==> src/rtl/cnt_seg_pkg.sv <==
// Shared definitions for the counter display stage: segment codes,
// converter state encoding and digit-count helper.
package cnt_seg_pkg;

  localparam logic [6:0] SEG7_0     = 7'h3F;
  localparam logic [6:0] SEG7_1     = 7'h06;
  localparam logic [6:0] SEG7_2     = 7'h5B;
  localparam logic [6:0] SEG7_3     = 7'h4F;
  localparam logic [6:0] SEG7_4     = 7'h66;
  localparam logic [6:0] SEG7_5     = 7'h6D;
  localparam logic [6:0] SEG7_6     = 7'h7D;
  localparam logic [6:0] SEG7_7     = 7'h07;
  localparam logic [6:0] SEG7_8     = 7'h7F;
  localparam logic [6:0] SEG7_9     = 7'h6F;
  localparam logic [6:0] SEG7_BLANK = 7'h00;

  typedef enum logic {
    ST_IDLE,
    ST_SHIFT
  } conv_state_e;

  // Active-high code for one BCD digit
  function automatic logic [6:0] seg7_code(input logic [3:0] d);
    logic [6:0] c;
    case (d)
      4'd0:    c = SEG7_0;
      4'd1:    c = SEG7_1;
      4'd2:    c = SEG7_2;
      4'd3:    c = SEG7_3;
      4'd4:    c = SEG7_4;
      4'd5:    c = SEG7_5;
      4'd6:    c = SEG7_6;
      4'd7:    c = SEG7_7;
      4'd8:    c = SEG7_8;
      4'd9:    c = SEG7_9;
      default: c = SEG7_BLANK;
    endcase
    return c;
  endfunction

  function automatic int digits_needed(input int cnt_w);
    longint unsigned m;
    int d;
    m = (64'd1 << cnt_w) - 64'd1;
    d = 1;
    while (m >= 64'd10) begin
      m = m / 64'd10;
      d++;
    end
    return d;
  endfunction

endpackage

==> src/rtl/bin2bcd_seq.sv <==
// Sequential double-dabble converter: one shift per cycle, W cycles.
// done pulses on the last shift; bcd is valid while done is high.
module bin2bcd_seq
  import cnt_seg_pkg::*;
#(
  parameter int W      = 4,
  parameter int DIGITS = 2
) (
  input  logic                  clk,
  input  logic                  rst,
  input  logic                  start,
  input  logic [W-1:0]          bin,
  output logic                  busy,
  output logic                  done,
  output logic [4*DIGITS-1:0]   bcd
);

  localparam int SW = 4*DIGITS + W;
  localparam int CW = $clog2(W + 1);

  conv_state_e   state_q, state_d;
  logic [SW-1:0] work_q, work_d, adj;
  logic [CW-1:0] step_q, step_d;

  always_comb begin
    state_d = state_q;
    work_d  = work_q;
    step_d  = step_q;
    done    = 1'b0;
    adj     = work_q;
    for (int i = 0; i < DIGITS; i++) begin
      if (work_q[W+4*i +: 4] >= 4'd5)
        adj[W+4*i +: 4] = work_q[W+4*i +: 4] + 4'd3;
    end
    unique case (state_q)
      ST_IDLE: begin
        if (start) begin
          work_d  = {{(4*DIGITS){1'b0}}, bin};
          step_d  = '0;
          state_d = ST_SHIFT;
        end
      end
      ST_SHIFT: begin
        work_d = adj << 1;
        step_d = step_q + CW'(1);
        if (step_q == CW'(W - 1)) begin
          done    = 1'b1;
          state_d = ST_IDLE;
        end
      end
      default: state_d = ST_IDLE;
    endcase
  end

  assign busy = (state_q == ST_SHIFT);
  assign bcd  = work_d[SW-1:W];

  always_ff @(posedge clk) begin
    if (rst) begin
      state_q <= ST_IDLE;
      work_q  <= '0;
      step_q  <= '0;
    end else begin
      state_q <= state_d;
      work_q  <= work_d;
      step_q  <= step_d;
    end
  end

endmodule

==> src/rtl/cnt_seg_scan.sv <==
// Counter display stage: capture, BCD convert, scan onto 7-seg bus.
// Define LZ_BLANK_EN to darken leading-zero digits above digit 0.
module cnt_seg_scan
  import cnt_seg_pkg::*;
#(
  parameter int CNT_W       = 4,
  parameter int DIGITS      = 2,
  parameter int SCAN_DIV    = 50000,
  parameter int SEG_ACT_LOW = 1
) (
  input  logic              sys_clk,
  input  logic              sys_rst,
  input  logic [CNT_W-1:0]  cnt,
  input  logic              load,
  output logic              conv_busy,
  output logic [6:0]        seg,
  output logic [DIGITS-1:0] dig_sel
);

  localparam int PW = (SCAN_DIV > 1) ? $clog2(SCAN_DIV) : 1;
  localparam int IW = (DIGITS > 1) ? $clog2(DIGITS) : 1;
  localparam logic [6:0] SEG_DARK =
    (SEG_ACT_LOW != 0) ? 7'h7F : 7'h00;

  if (digits_needed(CNT_W) > DIGITS) begin : g_digits_chk
    $error("cnt_seg_scan: DIGITS too small for CNT_W");
  end
  if (SCAN_DIV < 1) begin : g_div_chk
    $error("cnt_seg_scan: SCAN_DIV must be >= 1");
  end

  logic                busy, done, start;
  logic [CNT_W-1:0]    bin;
  logic [4*DIGITS-1:0] bcd;

  logic                pend_q, pend_d;
  logic [CNT_W-1:0]    pval_q, pval_d;
  logic [4*DIGITS-1:0] disp_q, disp_d;
  logic [PW-1:0]       presc_q, presc_d;
  logic [IW-1:0]       idx_q, idx_d;
  logic [6:0]          seg_q, seg_d;
  logic [DIGITS-1:0]   dig_q, dig_d;
  logic [6:0]          code;
`ifdef LZ_BLANK_EN
  logic                lead;
`endif

  bin2bcd_seq #(
    .W      (CNT_W),
    .DIGITS (DIGITS)
  ) u_conv (
    .clk   (sys_clk),
    .rst   (sys_rst),
    .start (start),
    .bin   (bin),
    .busy  (busy),
    .done  (done),
    .bcd   (bcd)
  );

  always_comb begin
    start  = !busy && (load || pend_q);
    bin    = load ? cnt : pval_q;
    pend_d = pend_q;
    pval_d = pval_q;
    if (start)
      pend_d = 1'b0;
    // Loads during any shift cycle, including the last, wait here
    if (load && busy) begin
      pend_d = 1'b1;
      pval_d = cnt;
    end
    disp_d = done ? bcd : disp_q;
  end

  always_comb begin
    presc_d = presc_q + PW'(1);
    idx_d   = idx_q;
    if (presc_q == PW'(SCAN_DIV - 1)) begin
      presc_d = '0;
      idx_d   = (idx_q == IW'(DIGITS - 1)) ? '0 : idx_q + IW'(1);
    end
  end

  always_comb begin
    code = seg7_code(disp_q[{idx_q, 2'b00} +: 4]);
`ifdef LZ_BLANK_EN
    lead = 1'b1;
    for (int i = 0; i < DIGITS; i++) begin
      if (i >= int'(idx_q) && disp_q[4*i +: 4] != 4'd0)
        lead = 1'b0;
    end
    if (idx_q != '0 && lead)
      code = SEG7_BLANK;
`endif
    seg_d = (SEG_ACT_LOW != 0) ? ~code : code;
    dig_d = DIGITS'(1) << idx_q;
  end

  always_ff @(posedge sys_clk) begin
    if (sys_rst) begin
      pend_q  <= 1'b0;
      pval_q  <= '0;
      disp_q  <= '0;
      presc_q <= '0;
      idx_q   <= '0;
      seg_q   <= SEG_DARK;
      dig_q   <= '0;
    end else begin
      pend_q  <= pend_d;
      pval_q  <= pval_d;
      disp_q  <= disp_d;
      presc_q <= presc_d;
      idx_q   <= idx_d;
      seg_q   <= seg_d;
      dig_q   <= dig_d;
    end
  end

  assign conv_busy = busy;
  assign seg       = seg_q;
  assign dig_sel   = dig_q;

endmodule

==> config.mk <==
export PLATFORM = asap7
export DESIGN_NAME = cnt_seg_scan
export DESIGN_NICKNAME = d
export VERILOG_FILES = /design/src/rtl/cnt_seg_pkg.sv /design/src/rtl/bin2bcd_seq.sv /design/src/rtl/cnt_seg_scan.sv
export SDC_FILE = /design/constraint.sdc
export NUM_CORES = 1
export LEC_CHECK = 0
export BUFFER_PORTS_ARGS = -buffer_cell BUFx2_ASAP7_75t_R
export CAP_MARGIN = 20
export CELL_PAD_IN_SITES_DETAIL_PLACEMENT = 2
export CELL_PAD_IN_SITES_GLOBAL_PLACEMENT = 2
export CORE_MARGIN = 1
export CORE_UTILIZATION = 41
export CORNER = WC
export CTS_BUF_LIST = BUFx4_ASAP7_75t_R BUFx8_ASAP7_75t_R BUFx16f_ASAP7_75t_R
export DETAILED_ROUTE_END_ITERATION = 8
export GPL_ROUTABILITY_DRIVEN = 0
export PLACE_DENSITY_LB_ADDON = 0.1
export SLEW_MARGIN = 5
export SYNTH_ARGS = -nofsm -noshare
export SYNTH_HDL_FRONTEND = slang
export SYNTH_SLANG_ARGS = --single-unit
==> constraint.sdc <==
# times in ps, capacitances in fF
create_clock -name sys_clk -period 457 [get_ports sys_clk]
set_input_delay 137.1 -clock sys_clk [delete_from_list [all_inputs] [get_ports sys_clk]]
set_output_delay 137.1 -clock sys_clk [all_outputs]
set_load 0.5 [all_outputs]
# == Yosys cells after proc, flatten, opt, wreduce, memory -nomap -nowiden ==
# Memory sizes are Yosys's and may differ from the RTL's.
# Index checks and enable logic that the tools add are counted.
# op_classes
n_eq_ne,3
mux,15
n_addsub,5
n_bitwise,2
reduce_logical,6
shifts,2
magnitude_cmp,2
# ops
cell,count
$pmux W12 S2,1
$add A16 B1 Y16 const B,1
$eq A16 B16 Y1 const B,1
$mux W12,1
$ge A4 B3 Y1 const B,2
$mux W4,2
$shiftx A8 B4 Y4,1
$mux W1,7
$not A7 Y7,1
$mux W3,2
$pmux W3 S2,1
$add A4 B2 Y4 const B,1
$add A3 B1 Y3 const B,1
$add A3 B2 Y3 const B,1
$eq A3 B2 Y1 const B,1
$logic_and A1 B1 Y1,2
$ne A2 B2 Y1 const B,1
$pmux W1 S2,1
$reduce_bool A2 Y1,1
$reduce_or A2 Y1,1
$shl A1 B1 Y2 const A,1
$add A1 B1 Y1 const B,1
$logic_not A1 Y1,1
$logic_or A1 B1 Y1,1
$not A1 Y1,1
# totals
mem_count,1
ff_bits,55
rom_bits,112
out_inout_bits,10
word_cells,47
# mem_list
name,words,word_bits,rd,rd_ports_with_merged_regs,wr,line,text
(name not given),16,7,1,0,0,cnt_seg_pkg.sv:25,case (d)

# == Depth between registers and ports, before layout ==
# Gate-level depths: netlist (run 1).
# depth
depth_word,4
mapped_depth,7
depth_no_buf,5

# == Modules after synthesis ==
# Synthesis (run 1) repeated with hierarchy kept, for this count alone.
# unflattened
hier_cells,316
area_unflattened_um2,40.110
# modules_own_cells
module,cells_per_inst,area_per_inst_um2,instances,seq_area_each_um2
cnt_seg_scan,199,25.661,1,11.372
bin2bcd_seq,117,14.449,1,4.666

# == Least setup slack after synthesis (run 1) ==
# OpenSTA, ideal clock, no wires.
# synth_path
kind,register to register
from,register presc_q[0]
to,register presc_q[15]
path_stages_with_launch,7
synth_period_minus_slack_ps,401.2
setup_slack_ps,55.8
setup_ps,27.6
arrival_ps,373.6
cell_sequence,DFFHQNx1 -> OR4x1 -> BUFx6f -> OR3x1 -> OR4x1 -> XNOR2x1 -> AND2x4
# synth_between
elab_chain_cells,2
# synth_lines
item,line,text
from (decl),cnt_seg_scan.sv:39,"logic [PW-1:0] presc_q, presc_d;"
from (signal assigned),cnt_seg_scan.sv:113,presc_q <= presc_d;
branches (longest 2 deep; another with $add A16 B1 Y16),--,
# Several ways; the timed one is not identified.
# A chain may end at the register's enable or synchronous reset.

# == Worst setup path after layout (run 1) ==
# layout_path
from,"register u_conv.state_q, in the netlist u_conv.busy"
to,output port conv_busy
# layout_rtl
item,line,text
from (decl),bin2bcd_seq.sv:21,"conv_state_e state_q, state_d;"
from (signal assigned),bin2bcd_seq.sv:64,state_q <= state_d;
to (decl),cnt_seg_scan.sv:15,"output logic conv_busy,"
# No word-level cell between the ends.

==> flow_summary.toml, run 1 <==
[timing]
fin_skew_ps = 5.25
worst_slew_margin_rel_pct = 35.5
setup_tns_ps = 0
fmax_mhz = 2370
worstMarginPinSlew_ps = 206
period_share_pct = 92.5
fin_crit_ps = 423
grt_setup_unrepaired = "false"
maxSlewViolCount = 0
setup-violations-final = 0
hold_viol = 0
fin_hold_ws_ps = 86.0

[yosys]
yosys.area.top_type = "DFFHQNx1"
synth.distinct_cells = 28
syn_nets = 291
synth_comb_area_leader = "simple AND/OR/NAND/NOR gates"
avgSynthCellArea_sq_um = 0.133
yosys-top-cells-count = "DFFHQNx1, NAND2x1, INVx1"
ys_seq_area_share_pct = 42.6
yosysWarningCount = 1
async_flop_share_pct = 0
synth_xor_area_share_pct = 3.91
synth_seq_cells = 55
synth_compound_area_share_pct = 22.1
synthAdderAreaFrac_pct = 0
synth_top_area_share_pct = 42.6
yosys.area_share.simple_pct = 24.3
synth.most_common_cell = "DFFHQNx1"
ys.flop_type = "DFFHQNx1"
syn_area_sq_um = 37.7
synth_cells = 284
synth_area_leaders = "DFFHQNx1, NAND2x1, AO21x1"

[placement]
hpwlAfterDp_um = 437
io_buffers = 16

[worst_setup_path]
start_kind = "register"
cp_data_required_time_ps = 320
cp_slowest_stage_delay_ps = 89
cp_max_fo = 10
path_class = "reg2out"
path_cells = "INVx1 > BUFx3 > BUFx2"
critPathBufInv = 3
reg2reg_slack_ps = 49
cp_top_family = "buffers and inverters"
cp_slowest_cell = "DFFHQNx1"
cp-end-kind = "output port"
arrival_ps = 286

[cts]
clockRootBuffer = "BUFx4"
ctsLongestPathBuffers = 2
cts_tree = "done"
clk_pin_slew_ps = 43
clk_latency_ps = 85
hold_buffers = 0
htree_levels = 2
cts_sinks = 55
cts_buffers = 5

[flow_run]
maxCapViolCount = 0

[power_and_ir_drop]
seqPwrFrac_pct = 61.6
powerDensity_mw_per_mm2 = 4620
max-vdd-ir-drop_mv = 1.15
p_switching_mw = 0.0440
pwr-share-comb_pct = 9.0
p_leak_nw = 502
p_clk_share_pct = 29.4
internal_power_mw = 0.144
swShare_pct = 23.3

[die]
die_x_um = 11.6
die_y_um = 11.6
row_count = 35
coreArea_sq_um = 90.3
dieArea_sq_um = 134
io-pin-count = 17
initial_core_util_pct = 41.7

[route]
drcViolationCount = 0
avgViaCountPerCell = 6.34
routedLengthm2_um = 259
wl_per_cell_um = 1.63
wl_m3_um = 306
ant_nets = 0
dr.first_iter.drc_count = 33
m4_length_um = 23
wirelength_um = 600
dr.pass1.iters = 2
num_vias = 2333

[layout]
antennaDiodeCount = 0
multi_input_area_sq_um = 19.0
register_area_sq_um = 16.0
final_nets = 304
layout-drive-gt1-share_pct = 29.2
area_delta_synth_final_pct = 8.44
fillers = 581

[run_status]
status = "complete, no violations"

[min_path]
min_path_type = "reg2reg"

[global_route]
grt-ovfl-total = 0
grt_start_max_net_pins = 25
grt_pass1_vias = 2414
grt_pass1_wl_um = 1060
grt_usage_pct = 5.85
[per-layer routing]
layer / vias up / part of all wire [%] / global-route usage, %
M1: 977 / - / -
M2: 1286 / 43 / 12.9
M3: 55 / 51 / 12.4
M4: 15 / 3.8 / 1.61
M5: 0 / 1.8 / 1.45
M6: 0 / 0 / 0
M7: - / 0 / 0
[worst paths after layout]
path | startpoint | endpoint | cells past startpoint
worst max-delay path | u_conv.busy | conv_busy | 3
worst min-delay path | u_conv.step_q[2] | u_conv.step_q[2] | 1
worst max register to register | presc_q[2] | presc_q[7] | 6
worst min register to register | u_conv.step_q[2] | u_conv.step_q[2] | 1
[state kept, by name, indices dropped and copies added, names as in the netlist]
signal         flops
presc_q           16
u_conv.work_q     12
disp_q             8
seg                7
pval_q             4
u_conv.step_q      3
dig_sel            2
idx_q              1
pend_q             1
u_conv.busy        1
[timing repair]
action | in CTS | in global routing
resized for setup | 0 | 1
setup buffers | 1 | 0
endpoints found under the setup margin | 1 | 1
[power by group through the flow]
| stage | logic, mW | registers (mW) | clock network (mW) |
|---|---|---|---|
| floorplan | 0.0136 | 0.121 | 0 |
| global placement | 0.0166 | 0.121 | 0 |
| detailed placement | 0.0167 | 0.121 | 0 |
| CTS | 0.0171 | 0.116 | 0.0578 |
| global route | 0.0180 | 0.117 | 0.0606 |
| finish | 0.0169 | 0.116 | 0.0555 |
[logic make-up (layout without fill, tap and decap cells)]
family	Yosys count	after routing
AND/OR/NAND/NOR	101	101
AO/OA/AOI/OAI	74	74
flip-flops	55	55
buffers and inverters	45	59
XOR/XNOR	9	9
[metrics by stage]
stage	worst slack (ps)	total power [mW]	utilization, %	area, sq um	instances
global route	15.3	0.195	45.2	40.9	368
finish	34.3	0.189	45.2	40.9	368
detailed placement	53.0	0.138	44.3	40.0	359
global placement	53.3	0.138	44.3	40.0	359
floorplan	55.8	0.135	-	37.7	284
CTS	12.5	0.191	45.2	40.8	368
[cell usage in the layout (no fill, tap or decap), types with 2 or more instances in the layout]
master,count
AND2x2,15
AND3x1,15
AND4x1,3
AO21x1,21
AO221x1,2
AOI211x1,3
AOI21x1,14
BUFx2,25
BUFx3,2
BUFx4,7
DFFHQNx1,55
INVx1,24
NAND2x1,25
NAND3x1,2
NOR2x1,16
OA211x2,9
OA21x2,11
OA22x2,4
OAI21x1,5
OAI22x1,4
OR2x2,5
OR3x1,14
OR4x1,5
XNOR2x1,2
XNOR2x2,3
XOR2x2,4
[cell type report]
cell class / count / area share, %
clock buffers: 7 / 1.75
clock inverters: 1 / 0.143
inverters: 24 / 2.57
multi-input cells: 184 / 46.4
flip-flops and latches: 55 / 39.3
well taps: 70 / 5.00
repair buffers: 27 / 4.89
Note: power is estimated with default switching activity, not from simulation.
==> run 2: changes to the inputs <==
--- a/config.mk
+++ b/config.mk
@@ -5,7 +5,7 @@
 export SDC_FILE = /design/constraint.sdc
 export NUM_CORES = 1
 export LEC_CHECK = 0
-export BUFFER_PORTS_ARGS = -buffer_cell BUFx2_ASAP7_75t_R
+export BUFFER_PORTS_ARGS = -buffer_cell BUFx4_ASAP7_75t_R
 export CAP_MARGIN = 20
 export CELL_PAD_IN_SITES_DETAIL_PLACEMENT = 2
 export CELL_PAD_IN_SITES_GLOBAL_PLACEMENT = 2
==> flow_summary.toml, run 2 (synthesis results as in run 1) <==
[global_route]
grt-ovfl-total = 0
grt_usage_pct = 5.66
grt_pass1_vias = 2350
grt_pass1_wl_um = 1020
grt_start_max_net_pins = 25

[route]
wl_per_cell_um = 1.61
dr.pass1.iters = 2
ant_nets = 0
avgViaCountPerCell = 6.35
drcViolationCount = 0
dr.first_iter.drc_count = 40
num_vias = 2332
wirelength_um = 591

[cts]
cts_sinks = 55
clk_pin_slew_ps = 42
clk_latency_ps = 84
clockRootBuffer = "BUFx4"
htree_levels = 2
cts_tree = "done"
ctsLongestPathBuffers = 2
cts_buffers = 5

[timing]
setup_tns_ps = 0
worst_slew_margin_rel_pct = 43.8
fin_crit_ps = 439
grt_setup_unrepaired = "false"
setup-violations-final = 0
setup_ws_ps = 18.3
fmax_mhz = 2280
fin_hold_ws_ps = 85.3
period_share_pct = 96.0
fin_skew_ps = 5.77
maxSlewViolCount = 0
hold_viol = 0
worstMarginPinSlew_ps = 180

[die]
die_x_um = 11.6
initial_core_util_pct = 41.7
dieArea_sq_um = 134
coreArea_sq_um = 90.3
die_y_um = 11.6
row_count = 35
io-pin-count = 17

[worst_setup_path]
cp_data_required_time_ps = 320
cp_max_fo = 10
start_kind = "register"
arrival_ps = 302
cp_top_family = "buffers and inverters"
cp_slowest_stage_delay_ps = 93
critPathBufInv = 3
reg2reg_slack_ps = 45
path_class = "reg2out"
path_cells = "INVx1 > BUFx3 > BUFx4"
cp_slowest_cell = "DFFHQNx1"
cp-end-kind = "output port"

[layout]
final_nets = 305
layout-drive-gt1-share_pct = 29.0
reg_top3 = "presc_q x16, u_conv.work_q x12, disp_q x8"
final_cell_mix = "DFFHQNx1, NAND2x1, INVx1"
finalInstanceArea_sq_um = 41.2
antennaDiodeCount = 0
area_delta_synth_final_pct = 9.44
largest_reg_flops = 16
final_common_cell = "DFFHQNx1"
fillers = 559
top_register = "presc_q"

[power_and_ir_drop]
p_leak_nw = 513
seqPwrFrac_pct = 62.7
internal_power_mw = 0.142
p_switching_mw = 0.0431
pwr-share-comb_pct = 9.8
p_clk_share_pct = 27.5
swShare_pct = 23.2
powerDensity_mw_per_mm2 = 4510
max-vdd-ir-drop_mv = 1.67

[run_status]
status = "complete, no violations"

[placement]
dpl-instance-area_sq_um = 40.6
io_buffers = 16
pre_cts_ws_ps = 44.3
hpwlAfterDp_um = 437

[min_path]
min_path_type = "reg2reg"

[flow_run]
maxCapViolCount = 0
-- run 2: power by group through the flow --
| stage | registers [mW] | logic [mW] | clock network, mW |
|---|---|---|---|
| floorplan | 0.121 | 0.0136 | 0 |
| global placement | 0.121 | 0.0182 | 0 |
| detailed placement | 0.121 | 0.0183 | 0 |
| CTS | 0.117 | 0.0184 | 0.0525 |
| global route | 0.117 | 0.0194 | 0.0553 |
| finish | 0.117 | 0.0182 | 0.0511 |
-- run 2: layout make-up --
cell class / count / area, sq um / share of cell area (%)
Clock buffer: 6 / 0.612 / 1.49
Sequential cell: 55 / 16.0 / 38.9
Tap cell: 70 / 2.04 / 4.95
Inverter: 24 / 1.05 / 2.55
Multi-Input combinational cell: 184 / 19.0 / 46.0
Timing Repair Buffer: 28 / 2.54 / 6.15
-- run 2: final timing paths --
kind                                  start          end  depth (start not counted)
worst max-delay path            u_conv.busy    conv_busy                          3
worst min-delay path              disp_q[3]    disp_q[3]                          1
worst max register to register   presc_q[2]  presc_q[15]                          5
worst min register to register    disp_q[3]    disp_q[3]                          1
-- run 2: worst reg2reg max path: stages (launching register included) --
cell,delay [ps]
DFFHQNx1,100
OR4x1,95
OR3x1,73
OR4x1,75
XNOR2x1,25
AND2x4,30
-- run 2: timing repair --
item | CTS | global route
endpoints found under the setup margin | 1 | 0
gates resized for setup | 1 | 0
hold buffers | 0 | 0
setup buffers | 0 | 0
-- run 2: metrics by stage --
stage | instances | total power [mW] | utilization, %
2_1_floorplan | 284 | 0.135 | -
3_3_place_gp | 361 | 0.139 | 45.0
3_5_place_dp | 361 | 0.140 | 45.0
4_1_cts | 367 | 0.188 | 45.6
5_1_grt | 367 | 0.191 | 45.6
6_report | 367 | 0.186 | 45.6
-- run 2: layer usage --
metal	up-vias	global-route usage (%)	routed length (um)
M1	975	-	-
M2	1293	12.4	254
M3	52	12.0	306
M4	12	1.49	18
M5	0	1.48	12
M6	0	0	0
M7	-	0	0
==> run 3: changes to the inputs <==
--- a/config.mk
+++ b/config.mk
@@ -9,7 +9,7 @@
 export CAP_MARGIN = 20
 export CELL_PAD_IN_SITES_DETAIL_PLACEMENT = 2
 export CELL_PAD_IN_SITES_GLOBAL_PLACEMENT = 2
-export CORE_MARGIN = 1
+export CORE_MARGIN = 2
 export CORE_UTILIZATION = 41
 export CORNER = WC
 export CTS_BUF_LIST = BUFx4_ASAP7_75t_R BUFx8_ASAP7_75t_R BUFx16f_ASAP7_75t_R
==> flow_summary.toml, run 3 (synthesis results as in run 1) <==
[route]
m4_length_um = 22
wirelength_um = 620
wl_per_cell_um = 1.70
dr.pass1.iters = 3
ant_nets = 0
drcViolationCount = 0
num_vias = 2291
routedLengthm2_um = 271
avgViaCountPerCell = 6.28
wl_m3_um = 317
dr.first_iter.drc_count = 49

[timing]
fin_skew_ps = 6.17
maxSlewViolCount = 0
worst_slew_margin_rel_pct = 45.2
period_share_pct = 96.9
hold_viol = 0
setup_tns_ps = 0
worstMarginPinSlew_ps = 175
grt_setup_unrepaired = "false"
fin_crit_ps = 443
fmax_mhz = 2260
setup-violations-final = 0

[power_and_ir_drop]
seqPwrFrac_pct = 58.8
p_switching_mw = 0.0449
max-vdd-ir-drop_mv = 1.76
p_clk_share_pct = 32.3
powerDensity_mw_per_mm2 = 4800
fin_total_pwr_mw = 0.199
internal_power_mw = 0.153
pwr-share-comb_pct = 8.9
p_leak_nw = 518
swShare_pct = 22.6

[worst_setup_path]
cp_data_required_time_ps = 320
cp-end-kind = "output port"
cp_max_fo = 7
path_class = "reg2out"
cp_slowest_cell = "DFFHQNx2"
start_kind = "register"
cp_slowest_stage_delay_ps = 130
path_cells = "INVx2 > BUFx4"
r2r_cells = 5
arrival_ps = 306
r2r_start = "presc_q[2]"
reg2reg_slack_ps = 39
r2r-end = "presc_q[15]"

[die]
io-pin-count = 17
initial_core_util_pct = 43.2
die_x_um = 13.6
row_count = 34
coreArea_sq_um = 87.2
dieArea_sq_um = 185
die_y_um = 13.6

[flow_run]
maxCapViolCount = 0

[cts]
cts_buffers = 5
clk_latency_ps = 85
clockRootBuffer = "BUFx4"
cts_sinks = 55
ctsLongestPathBuffers = 2
clk_pin_slew_ps = 46
htree_levels = 2
cts_tree = "done"

[layout]
top_register = "presc_q"
largest_reg_flops = 16
final_nets = 303
area_delta_synth_final_pct = 9.83
reg_top3 = "presc_q x16, u_conv.work_q x12, disp_q x8"
antennaDiodeCount = 0
layout-drive-gt1-share_pct = 29.6
final_common_cell = "DFFHQNx1"
final_cell_mix = "DFFHQNx1, NAND2x1, INVx1"
fillers = 557

[min_path]
worstHoldStart = "u_conv.step_q[2]"
hold_depth = 1
hold_path_end = "u_conv.step_q[2]"
min_path_type = "reg2reg"

[global_route]
grt-ovfl-total = 0
grt_pass1_wl_um = 1070
grt_usage_pct = 4.38
grt_start_max_net_pins = 19
grt_pass1_vias = 2362

[placement]
io_buffers = 16
hpwlAfterDp_um = 463

[run_status]
status = "complete, no violations"
==> run 3: cell types whose count changed in the layout (fill, tap and decap cells not counted) <==
cell,before,now
DFFHQNx2,0,1
INVx1,24,23
DFFHQNx1,55,54
BUFx8,0,2
BUFx3,2,0
INVx2,0,1
==> run 3: worst max-delay path by stage <==
stage	start	end	slack, ps	depth (start not counted)
floorplan	presc_q[0]	presc_q[15]	56	6
global placement	presc_q[2]	presc_q[15]	49	5
detailed placement	presc_q[2]	presc_q[15]	44	5
CTS	u_conv.busy	conv_busy	14	2
global route	u_conv.busy	conv_busy	2	2
finish	u_conv.busy	conv_busy	14	2
==> run 3: repair_timing <==
| item | in CTS | in global routing |
|---|---|---|
| endpoints found under the setup margin | 1 | 0 |
| setup buffers | 0 | 0 |
| hold buffers | 0 | 0 |
| resized for setup | 2 | 0 |
==> run 3: final cells by class <==
class	instances	area [sq um]	share of cell area, %
Timing Repair Buffer	26	2.36	5.71
Multi-Input combinational cell	184	19.0	45.8
Clock buffer	8	0.962	2.33
Sequential cell	55	16.1	38.8
Inverter	24	1.06	2.57
Tap cell	68	1.98	4.79
==> run 3: layer usage <==
layer	track usage (%)	vias up	share of wire, %
M1	-	974	-
M2	9.29	1275	44
M3	9.30	31	51
M4	1.67	11	3.5
M5	0.868	0	1.5
M6	0	0	0
M7	0	-	0
==> run 3: worst max-delay path: cells and delay by family, from the launching register on <==
family | cells | cell delay [ps]
flops | 1 | 130
buf+inv | 2 | 89
==> run 3: power groups by stage <==
stage	sequential (mW)	clock (mW)	combinational (mW)
6_report	0.117	0.0642	0.0176
5_1_grt	0.117	0.0686	0.0188
4_1_cts	0.117	0.0649	0.0179
3_5_place_dp	0.122	0	0.0179
3_3_place_gp	0.122	0	0.0176
2_1_floorplan	0.121	0	0.0136
==> run 3: metrics by stage <==
| step | util [%] | setup slack (ps) | hold slack (ps) | cells | instance area [sq um] |
|---|---|---|---|---|---|
| floorplan | - | 55.8 | 81.5 | 284 | 37.7 |
| global placement | 46.3 | 49.3 | 85.1 | 357 | 40.4 |
| detailed placement | 46.3 | 44.2 | 86.9 | 357 | 40.4 |
| CTS | 47.4 | 14.3 | 87.2 | 365 | 41.4 |
| global route | 47.4 | 2.19 | 91.0 | 365 | 41.4 |
| finish | 47.4 | 14.3 | 86.1 | 365 | 41.4 |
